### config.mk
export PLATFORM = ihp-sg13g2
export DESIGN_NAME = sram_rr_arbiter
export DESIGN_NICKNAME = d
export VERILOG_FILES = /design/src/rtl/sram_rr_arbiter.sv
export SDC_FILE = /design/constraint.sdc
export NUM_CORES = 1
export LEC_CHECK = 0
export ABC_AREA = 1
export BUFFER_PORTS_ARGS = -buffer_cell sg13g2_buf_1
export CAP_MARGIN = 25
export CORE_AREA = 24 24 169 172
export DETAILED_ROUTE_END_ITERATION = 16
export DIE_AREA = 0 0 193 196
export PLACE_DENSITY = 0.75
export SLEW_MARGIN = 25
export SYNTH_ARGS = -nofsm -noshare
export SYNTH_HDL_FRONTEND = slang
export SYNTH_SLANG_ARGS = --single-unit
### constraint.sdc
create_clock -name aclk -period 1.75 [get_ports aclk]
set_clock_uncertainty 0.05 [all_clocks]
set_input_delay 0.0875 -clock aclk [delete_from_list [all_inputs] [get_ports aclk]]
set_output_delay 0.0875 -clock aclk [all_outputs]
set_load 0.05 [all_outputs]
### src/rtl/sram_rr_arbiter.sv
// Round-robin arbiter sharing one single-port byte-masked SRAM among NUM_REQ requesters,
// with optional burst locking bounded to MAX_LOCK consecutive beats and a 1-cycle response.
module sram_rr_arbiter #(
    parameter  int NUM_REQ    = 4,
    parameter  int DATA_WIDTH = 64,
    parameter  int WORD_DEPTH = 512,
    parameter  int MAX_LOCK   = 16,
    localparam int AW         = $clog2(WORD_DEPTH),
    localparam int BW         = DATA_WIDTH / 8
) (
    input  logic                               aclk,
    input  logic                               aresetn,
    input  logic [NUM_REQ-1:0]                 req_valid_i,
    output logic [NUM_REQ-1:0]                 req_ready_o,
    input  logic [NUM_REQ-1:0]                 req_lock_i,
    input  logic [NUM_REQ-1:0]                 req_wen_i,
    input  logic [NUM_REQ-1:0][AW-1:0]         req_addr_i,
    input  logic [NUM_REQ-1:0][DATA_WIDTH-1:0] req_wdata_i,
    input  logic [NUM_REQ-1:0][BW-1:0]         req_bm_i,
    output logic [NUM_REQ-1:0]                 rsp_valid_o,
    output logic                               rsp_wr_o,
    output logic [DATA_WIDTH-1:0]              rsp_rdata_o,
    output logic                               sram_en_o,
    output logic                               sram_wen_o,
    output logic [AW-1:0]                      sram_addr_o,
    output logic [BW-1:0]                      sram_bm_o,
    output logic [DATA_WIDTH-1:0]              sram_wdata_o,
    input  logic [DATA_WIDTH-1:0]              sram_rdata_i
);

    localparam int PW  = $clog2(NUM_REQ);
    localparam int LCW = $clog2(MAX_LOCK) + 1;
    localparam logic [LCW-1:0] LOCK_LAST = LCW'(MAX_LOCK - 1);

    function automatic logic [PW-1:0] wrap_inc(input logic [PW-1:0] v);
        return (v == PW'(NUM_REQ - 1)) ? '0 : v + PW'(1);
    endfunction

    logic [PW-1:0]      ptr_q;
    logic [PW-1:0]      last_q;
    logic [LCW-1:0]     lock_cnt_q;
    logic               locked_q;

    logic               hold;
    logic               rr_found;
    logic [PW-1:0]      rr_idx;
    logic [PW-1:0]      rr_cand;
    logic               gnt_any_p0;
    logic [PW-1:0]      gnt_idx_p0;
    logic [NUM_REQ-1:0] gnt_p0;
    logic [NUM_REQ-1:0] rsp_vld_p1;
    logic               rsp_wr_p1;

    // ---- Stage p0: arbitration and SRAM request mux (combinational) ----
    // A lock is honoured only while the beat budget is not exhausted; at the limit the
    // round-robin search starts just past last_q, so every other requester gets first claim.
    assign hold = locked_q & req_valid_i[last_q] & (lock_cnt_q < LOCK_LAST);

    always_comb begin
        rr_found = 1'b0;
        rr_idx   = '0;
        rr_cand  = ptr_q;
        for (int k = 0; k < NUM_REQ; k++) begin
            if (!rr_found && req_valid_i[rr_cand]) begin
                rr_found = 1'b1;
                rr_idx   = rr_cand;
            end
            rr_cand = wrap_inc(rr_cand);
        end
    end

    always_comb begin
        gnt_any_p0 = 1'b0;
        gnt_idx_p0 = '0;
        if (aresetn) begin
            if (hold) begin
                gnt_any_p0 = 1'b1;
                gnt_idx_p0 = last_q;
            end else if (rr_found) begin
                gnt_any_p0 = 1'b1;
                gnt_idx_p0 = rr_idx;
            end
        end
    end

    always_comb begin
        for (int i = 0; i < NUM_REQ; i++) begin
            gnt_p0[i] = gnt_any_p0 & (gnt_idx_p0 == PW'(i));
        end
    end

    always_comb begin
        sram_wen_o   = 1'b0;
        sram_addr_o  = '0;
        sram_bm_o    = '0;
        sram_wdata_o = '0;
        for (int i = 0; i < NUM_REQ; i++) begin
            if (gnt_p0[i]) begin
                sram_wen_o   = req_wen_i[i];
                sram_addr_o  = req_addr_i[i];
                sram_bm_o    = req_bm_i[i];
                sram_wdata_o = req_wdata_i[i];
            end
        end
    end

    assign req_ready_o = gnt_p0;
    assign sram_en_o   = gnt_any_p0;

    // ---- Stage p1: arbiter state update and response pipeline ----
    always_ff @(posedge aclk or negedge aresetn) begin
        if (!aresetn) begin
            ptr_q      <= '0;
            last_q     <= '0;
            lock_cnt_q <= '0;
            locked_q   <= 1'b0;
            rsp_vld_p1 <= '0;
            rsp_wr_p1  <= 1'b0;
        end else begin
            rsp_vld_p1 <= gnt_p0;
            rsp_wr_p1  <= sram_wen_o;
            if (gnt_any_p0) begin
                ptr_q      <= wrap_inc(gnt_idx_p0);
                last_q     <= gnt_idx_p0;
                locked_q   <= req_lock_i[gnt_idx_p0];
                lock_cnt_q <= hold ? lock_cnt_q + LCW'(1) : '0;
            end else begin
                locked_q   <= 1'b0;
                lock_cnt_q <= '0;
            end
        end
    end

    assign rsp_valid_o = rsp_vld_p1;
    assign rsp_wr_o    = rsp_wr_p1;
    assign rsp_rdata_o = sram_rdata_i;

endmodule
==> results of run 1 <==
[repair_timing]
item,CTS,global route
endpoints found under the setup margin,83,89
setup buffers,18,18
resized for setup,109,56
cloned,0,0
pin swaps,48,24
[kinds of logic (layout without fill, tap and decap cells)]
family | Yosys count | after routing | share of synthesized area [%]
AO/OA/AOI/OAI | 7 | 7 | 0.9072
XOR/XNOR | 3 | 3 | 0.6221
buffers and inverters | 117 | 558 | 20.01
flip-flops | 14 | 14 | 9.798
AND/OR/NAND/NOR | 582 | 582 | 68.66
[per-stage QoR]
| step | utilization, % | hold slack, ns |
|---|---|---|
| after floorplan | - | 0.1345 |
| after global placement | 53.49 | 0.1252 |
| after detailed placement | 53.52 | 0.1252 |
| after CTS | 57.85 | 0.1252 |
| after global routing | 60.31 | 0.1253 |
| final | 60.31 | 0.1250 |
[worst reg2reg max path, stage by stage (launching register included)]
cell      delay (ns)
dfrbpq_2        0.24
inv_4           0.07
buf_1           0.08
buf_1           0.07
buf_1           0.07
buf_1           0.07
buf_1           0.09
nand3_1         0.12
nand2_2         0.06
nand2_2         0.09
buf_2           0.10
nor2b_2         0.09
buf_2           0.11
buf_8           0.09
buf_1           0.08
nand2_2         0.04
nand3_1         0.07
buf_1           0.08
[flip-flops by register name, indices dropped and copies added, names as in the netlist]
register / count
lock_cnt_q: 4
rsp_valid_o: 4
last_q: 2
ptr_q: 2
locked_q: 1
rsp_wr_o: 1
[cells in the final DEF, fill, tap and decap left out, types with 2 or more instances in the layout]
| cell type | synthesis | final |
|---|---|---|
| a21oi_1 | 5 | 4 |
| buf_1 | 64 | 380 |
| buf_16 | 1 | 16 |
| buf_2 | 5 | 17 |
| buf_4 | 1 | 9 |
| buf_8 | 31 | 121 |
| dfrbpq_1 | 14 | 13 |
| inv_1 | 13 | 13 |
| nand2_1 | 209 | 178 |
| nand2_2 | 5 | 36 |
| nand3_1 | 89 | 89 |
| nand4_1 | 2 | 2 |
| nor2_1 | 104 | 91 |
| nor2_2 | 2 | 15 |
| nor2b_1 | 148 | 129 |
| nor2b_2 | 19 | 38 |
| o21ai_1 | 2 | 2 |
| xor2_1 | 2 | 2 |
[area by class of cell]
type                       count  area [um2]
clock buffer                   4       78.02
timing repair buffer         539        6545
sequential                    14       687.7
fill                        1109        8265
inverter                      15       99.79
multi-input combinational    592        5147
[how the worst min path moves through the flow]
stage                                 end  slack [ns]  cells past startpoint
floorplan           last_q[0]$_DFFE_PN0P_        0.13                      0
detailed placement        rsp_rdata_o[13]        0.13                      0
finish                    rsp_rdata_o[19]        0.13                      0
global placement          rsp_rdata_o[13]        0.13                      0
CTS                       rsp_rdata_o[13]        0.13                      0
global route              rsp_rdata_o[48]        0.13                      0
[routing by layer]
layer	GRT usage (%)	up-vias	wire length [um]
Metal1	-	3066	-
Metal2	26.66	2868	17010
Metal3	20.45	332	17910
Metal4	0.6603	2	2005
Metal5	0	-	18
[cells in the mapped netlist, types with 2 or more instances]
cell	count
dfrbpq_1	14
nand2_1	209
nor2_1	104
buf_8	31
a21oi_1	5
xor2_1	2
nand4_1	2
buf_2	5
nor2_2	2
nand3_1	89
buf_1	64
o21ai_1	2
nor2b_1	148
inv_1	13
nand2_2	5
nor2b_2	19
==> results.cfg, run 1 <==
[min_path]
hold_start = sram_rdata_i[19]
hold_path_class = input pin to output pin

[sta]
rsz0062_at_grt = yes
hold_viol = 0
finalCriticalPeriod_ns = 1.947
fin_crit_sh_pct = 111.3
setup_tns_ns = -13.24
relSlewSlack_pct = 89.86
final-setup-viol-count = 85
layout_setup_ws_ns = -0.1973
fmax_ghz = 0.5135
maxSlewViolCount = 0
worst_slew_pin_slew_ns = 0.2543
drv_fanout = 0

[clocking]
htree_levels = 1
clockBufferDepth = 2
numClockSinks = 14
root_buffer = buf_8
insertion_delay_ns = 0.13
cts_hold_buf = 0
tritoncts = done
clk_pin_slew_worst_paths_ns = 0.03
numCtsBuffers = 3

[setup_path]
crit_chain = buf_8 -> nand2_2 -> nand2_2 -> nor2_2 -> nand4_1 -> nand3_1 -> nand2_2 -> nand2b_2 -> buf_8 -> buf_16 -> buf_8 -> nor2b_2 -> nor2_1 -> nand3_1 -> buf_8
cp.depth = 15
critical_path_arrival_ns = 1.81
cp-endpoint = sram_wdata_o[11]
rr_worst_depth = 17
rr_startpoint = ptr_q[0]$_DFFE_PN0P_
end_kind = output pin
start_kind = flip-flop
r2r_setup_slack_ns = -0.04
cp_max_fo = 8
cpLargestDelayFamily = simple AND/OR/NAND/NOR gates
crit_type = flip-flop to output pin
max_stage_delay_ns = 0.24
crit_path_start = ptr_q[0]$_DFFE_PN0P_
cp.required_ns = 1.61
r2r-end = rsp_wr_o$_DFF_PN0_
crit_slowest_cell = dfrbpq_2
path_buf_inv = 5
cpMostUsedCell = buf_8

[drt]
wl_per_cell_um = 31.74
wl_mm = 36.95
drc = 0
vias = 6268
dr.pass1.iters = 5
first_iter_violations = 482
antenna_left = 0
viasPerCell = 5.385

[placement]
dp_cells = 1131
place_hpwl_mm = 31.70
dpl-instance-area_um2 = 11140
port_buffers = 429
gp_congestion = 0.6648
post-place-ws_ns = -0.1173

[synth]
synth_top_area_share_pct = 21.67
syn_inst = 723
ys.flop_type = dfrbpq_1
yosysTopAreaCell = nand2_1
syn_area_um2 = 7000
avgSynthCellArea_um2 = 9.682
seq_area_frac_synth_pct = 9.798
yosysUniqueCellTypes = 25
yosys-top-cells-area = nand2_1 22%, nor2b_1 19%, nand3_1 12%
synth_fp_nets = 1125
ys_warn_count = 1
ys_seq_elements = 14

[final_layout]
drive_gt1_share_pct = 22.08
stdcell_count = 1164
fin_area_um2 = 12560
diodes = 0
nets = 1567
area_delta_synth_final_pct = 79.39

[outcome]
status = complete, but fails checks
failed_checks = negative setup slack

[die]
start_util_pct = 33.62
die_h_um = 196
rows = 38
dieArea_um2 = 37830
fp.dieW_um = 193
taps = 0
io_pins = 558
core_um2 = 20820

[grt]
grt_pass1_vias = 5907
grt_pass1_wl_mm = 48.28
overflow = 0
antenna_found_initial = 0
grtUsageTotal_pct = 11.79
grt_start_max_net_pins = 9

[flow_run]
maxCapViolations = 0
Power of run 1 is not shown: default switching activity piles up to over one toggle a cycle in this logic, so the estimate is an artifact.
==> run 2: changes to the inputs <==
==> constraint.sdc (replaced) <==
create_clock -name aclk -period 1.75 [get_ports aclk]
set_clock_uncertainty 0.05 [all_clocks]
set_input_delay 0 -clock aclk [delete_from_list [all_inputs] [get_ports aclk]]
set_output_delay 0 -clock aclk [all_outputs]
set_load 0.05 [all_outputs]
==> run 2 against run 1 <==
Net effect: die area stayed put; wire length grew 35%; sequential share of layout area shrank 0.75 points; critical path type unchanged; utilization grew 9.5 points; non-clock buffer count increased by 63; critical path depth grew 2; the flow still finishes with violations (negative setup slack); fmax is 1.5% higher.
==> results.cfg, run 2 (synthesis results as in run 1) <==
[die]
start_util_pct = 33.62
dieArea_um2 = 37830
rows = 38
io_pins = 558
core_um2 = 20820
fp.dieW_um = 193
taps = 0
die_h_um = 196

[sta]
setup_tns_ns = -8.875
rsz0062_at_grt = yes
fin_crit_sh_pct = 109.6
maxSlewViolCount = 0
worst_slew_pin_slew_ns = 0.2949
fmax_ghz = 0.5214
relSlewSlack_pct = 88.24
layout_setup_ws_ns = -0.1679
final-setup-viol-count = 83
drv_fanout = 0
hold_viol = 0
finalCriticalPeriod_ns = 1.918

[min_path]
hold_path_class = input pin to flip-flop
min_to = locked_q$_DFF_PN0_
hold_start = req_lock_i[2]
holdPathStages = 5

[drt]
drc = 0
first_iter_violations = 766
wl_per_cell_um = 40.76
dr.pass1.iters = 5
antenna_left = 0
vias = 7451
viasPerCell = 6.073
wl_mm = 50.01

[setup_path]
r2r_setup_slack_ns = -0.03
cp.required_ns = 1.70
crit_type = flip-flop to output pin
critical_path_arrival_ns = 1.87
end_kind = output pin
cp_max_fo = 8
start_kind = flip-flop
rr_startpoint = ptr_q[0]$_DFFE_PN0P_
r2r-end = rsp_wr_o$_DFF_PN0_
rr_worst_depth = 17

[clocking]
clk_pin_slew_worst_paths_ns = 0.03
insertion_delay_ns = 0.13
root_buffer = buf_8
htree_levels = 1
tritoncts = done
numCtsBuffers = 3
clockBufferDepth = 2
numClockSinks = 14

[outcome]
status = complete, but fails checks
failed_checks = negative setup slack

[grt]
grtUsageTotal_pct = 15.21
grt_pass1_vias = 6519
grt_pass1_wl_mm = 61.19
overflow = 0
grt_start_max_net_pins = 9
antenna_found_initial = 0

[final_layout]
final_util_pct = 69.81
final_common_cell = buf_1
diodes = 0
area_delta_synth_final_pct = 107.6
nets = 1630
layout_common_cells = 372 x buf_1, 129 x buf_8, 112 x nor2b_1, 110 x nand2_1, 104 x nand2_2
drive_gt1_share_pct = 29.18

[placement]
post-place-ws_ns = -0.05151
gp_congestion = 0.6609
place_hpwl_mm = 32.21
port_buffers = 429

[flow_run]
maxCapViolations = 0
run 2: cell count changes in the layout (fill, tap and decap cells not counted), sizes merged:
cell / change
dlygate4sd3: +64
buf: -1
run 2: worst max-delay path by stage:
stage                               endpoint  slack [ns]                 start
final                         sram_addr_o[5]       -0.17  ptr_q[0]$_DFFE_PN0P_
after global routing        sram_wdata_o[24]       -0.34  ptr_q[0]$_DFFE_PN0P_
after global placement      sram_wdata_o[26]        0.02  ptr_q[0]$_DFFE_PN0P_
after floorplan           rsp_wr_o$_DFF_PN0_       -0.02  ptr_q[0]$_DFFE_PN0P_
after CTS                   sram_wdata_o[35]       -0.05  ptr_q[0]$_DFFE_PN0P_
after detailed placement    sram_wdata_o[26]       -0.05  ptr_q[0]$_DFFE_PN0P_
run 2: cell type report:
cell class                 instances  area, um2
timing repair buffer             602       8176
fill                             890       6287
multi-input combinational        592       5485
sequential                        14      687.7
inverter                          15      108.9
clock buffer                       4      78.02
run 2: timing repair:
item	in CTS	in global routing
resized for setup	183	142
setup buffers	18	17
hold buffers	64	0
endpoints found under the hold margin	64	0
pin swaps	57	57
setup endpoints to repair	84	89
run 2: worst max-delay path, stage by stage (launching register included):
cell	delay, ns
dfrbpq_2	0.23
buf_8	0.09
xnor2_1	0.11
buf_2	0.10
nand2_2	0.04
nand2_2	0.07
nand2_2	0.04
nand3_1	0.12
nand2_2	0.06
nand2_2	0.10
buf_2	0.11
nand2_2	0.04
nor2b_2	0.06
buf_8	0.11
buf_8	0.09
nand2_1	0.06
nand3_1	0.17
buf_8	0.14
run 2: metal layers:
metal | global-route usage, % | vias to the layer above | wire length (um)
Metal2 | 37.01 | 3566 | 23320
Metal5 | 0.1968 | - | 250
Metal1 | - | 3191 | -
Metal3 | 23.73 | 666 | 21650
Metal4 | 1.297 | 28 | 4799
run 2: through the flow:
stage,hold WS [ns],instance area [um2],instances
6_report,0.07520,14540,1227
5_1_grt,0.1136,14540,1227
4_1_cts,0.06889,13530,1214
3_5_place_dp,-0.04980,10990,1130
3_3_place_gp,-0.04980,10990,1130
2_1_floorplan,0.04701,7005,723
Power of run 2 is left out for the same reason.
==> run 3: changes to the inputs <==
- ABC_AREA: 1 -> default
- CORE_AREA: 24 24 169 172 -> default
- CORE_MARGIN: default -> 24
- CORE_UTILIZATION: default -> 40
- DIE_AREA: 0 0 193 196 -> default
- PLACE_DENSITY: 0.75 -> 0.73
==> run 3 against run 2 <==
Net effect: the flow now finishes without violations; synthesized area increased by 65%; via count up 27%; synthesized cell count is 37% higher; flip-flop and latch count is the same; critical path type unchanged.
==> results.cfg, run 3 <==
[setup_path]
cp-endpoint = sram_addr_o[8]
start_kind = flip-flop
cp_max_fo = 8
end_kind = output pin
rr_startpoint = last_q[1]$_DFFE_PN0P_
r2r_setup_slack_ns = 0.18
r2r-end = rsp_wr_o$_DFF_PN0_
critical_path_arrival_ns = 1.65
crit_path_start = last_q[1]$_DFFE_PN0P_
rr_worst_depth = 8
crit_type = flip-flop to output pin
cp.required_ns = 1.70

[die]
dieArea_um2 = 47470
start_util_pct = 40.95
fp.dieW_um = 217.9
taps = 0
rows = 44
io_pins = 558
die_h_um = 217.9
core_um2 = 28180

[outcome]
status = complete, no violations

[clocking]
insertion_delay_ns = 0.13
htree_levels = 1
tritoncts = done
clockBufferDepth = 2
root_buffer = buf_8
numClockSinks = 14
clk_pin_slew_worst_paths_ns = 0.03
numCtsBuffers = 3

[placement]
place_hpwl_mm = 41.04
gp_congestion = 0.6266
port_buffers = 429
dp_cells = 1430
post-place-ws_ns = -0.08091

[sta]
fmax_ghz = 0.5869
worst_slew_pin_slew_ns = 0.2683
fin_crit_sh_pct = 97.36
rsz0062_at_grt = yes
timing.hold.ws_ns = 0.05320
maxSlewViolCount = 0
relSlewSlack_pct = 89.30
drv_fanout = 0
finalCriticalPeriod_ns = 1.704
layout_setup_ws_ns = 0.04627
hold_viol = 0
final-setup-viol-count = 0

[drt]
wl_per_cell_um = 35.01
first_iter_violations = 790
dr.pass1.iters = 5
viasPerCell = 6.285
antenna_left = 0
drc = 0
vias = 9459
wl_mm = 52.70

[final_layout]
drive_gt1_share_pct = 19.80
final_common_cell = buf_1
stdcell_count = 1505
area_delta_synth_final_pct = 48.75
diodes = 0
final_util_pct = 60.92
layout_common_cells = 424 x buf_1, 117 x buf_8, 89 x inv_1, 88 x o21ai_1, 87 x nand2_1
nets = 1909

[synth]
synth_fp_nets = 1396
ys_warn_count = 1
yosys.cell_count.top_type = buf_1
syn_area_um2 = 11540
yosysUniqueCellTypes = 34
avgSynthCellArea_um2 = 11.61
ys.flop_type = dfrbpq_1
ys_seq_elements = 14
synthTopCellsByCount = 108 x buf_1, 89 x inv_1, 88 x nand2_1, 88 x o21ai_1, 85 x mux2_1
seq_area_frac_synth_pct = 5.942
yosys-top-cells-area = mux2_1 13%, a221oi_1 10%, a21o_1 9.1%
syn_inst = 994
synth_top_area_share_pct = 13.36
yosysTopAreaCell = mux2_1

[grt]
grt_start_max_net_pins = 9
antenna_found_initial = 0
grtUsageTotal_pct = 13.84
grt_pass1_wl_mm = 73.56
overflow = 0
grt_pass1_vias = 9112

[power_and_ir_drop]
ir_drop_mv = 7.227
power_uw = 9969
p_sw_uw = 5068
power_density_nw_per_um2 = 580.7
internal_power_uw = 4900
seqPwrFrac_pct = 6.1
switching_share_pct = 50.84
leakage_uw = 0.8584
power_frac_clock_pct = 2.0
power_frac_comb_pct = 91.9

[min_path]
hold_path_class = input pin to flip-flop
hold_start = req_lock_i[0]

[flow_run]
maxCapViolations = 0
==> run 3: cell count changes after synthesis, moves of 20 or more <==
cell,change
nand2_1,-121
buf_2,+20
nor2_2,+31
mux2_1,+85
a221oi_1,+83
a21oi_2,+57
inv_1,+76
a21oi_1,+25
o21ai_1,+86
nor2b_1,-144
nor2_1,-44
buf_1,+44
a21o_1,+83
==> run 3: critical path, cell delays in order (launching register included) <==
cell and delay [ns]:
dfrbpq_2 0.20, mux4_1 0.24, and3_2 0.13, buf_1 0.08, nor3_2 0.13, nor3_2 0.08
buf_8 0.11, buf_2 0.09, buf_8 0.09, a21o_1 0.12, mux2_1 0.15, buf_8 0.11
==> run 3: metal layers <==
metal / GRT usage (%) / up-vias / wire length (um)
Metal5: 0 / - / 71
Metal4: 0.7375 / 8 / 3805
Metal3: 22.27 / 569 / 23840
Metal2: 33.63 / 4408 / 24980
Metal1: - / 4474 / -
==> run 3: logic make-up (layout without fill, tap and decap cells) <==
kind of cell / after synthesis / in the layout / synth area share [%]
xor gates and xnor gates: 3 / 3 / 0.3773
and+or+nand+nor: 289 / 289 / 21.29
muxes: 86 / 86 / 13.69
DFF: 14 / 14 / 5.942
buffers and inverters: 260 / 771 / 22.59
AOI/OAI and AO/OA: 342 / 342 / 36.11
==> run 3: how the worst min path moves through the flow <==
stage	to	slack, ns	depth (start not counted)
finish	locked_q$_DFF_PN0_	0.05	3
global route	locked_q$_DFF_PN0_	0.07	3
CTS	locked_q$_DFF_PN0_	0.04	3
detailed placement	rsp_rdata_o[0]	-0.05	0
global placement	rsp_rdata_o[0]	-0.05	0
floorplan	last_q[0]$_DFFE_PN0P_	0.05	0
==> run 3: through the flow <==
| step | area, um2 | setup TNS [ns] |
|---|---|---|
| after floorplan | 11540 | 0 |
| after global placement | 15570 | 0 |
| after detailed placement | 15580 | -0.3567 |
| after CTS | 16760 | 0 |
| after global routing | 17170 | -0.5758 |
| final | 17170 | 0 |
==> run 3: layout make-up <==
type                            instances  area (um2)
Fill cell                            1491       11010
Multi-Input combinational cell        720        8274
Timing Repair Buffer                  679        7650
Sequential cell                        14       689.5
Inverter                               89       484.4
Clock buffer                            3       70.76
==> run 3: power by group through the flow <==
stage               clock network [uW]  registers, uW  logic [uW]
floorplan                            0            647        5670
global placement                     0            597        8270
detailed placement                   0            602        8410
CTS                                204            603        8700
global route                       217            609        9620
finish                             203            604        9160
==> run 3: timing repair <==
item | CTS | global route
cloned | 0 | 0
pin swaps | 4 | 15
endpoints found under the setup margin | 76 | 76
hold buffers | 64 | 0
resized for setup | 8 | 87
endpoints found under the hold margin | 64 | 0
setup buffers | 5 | 3
Power figures use the tool's default switching activity.
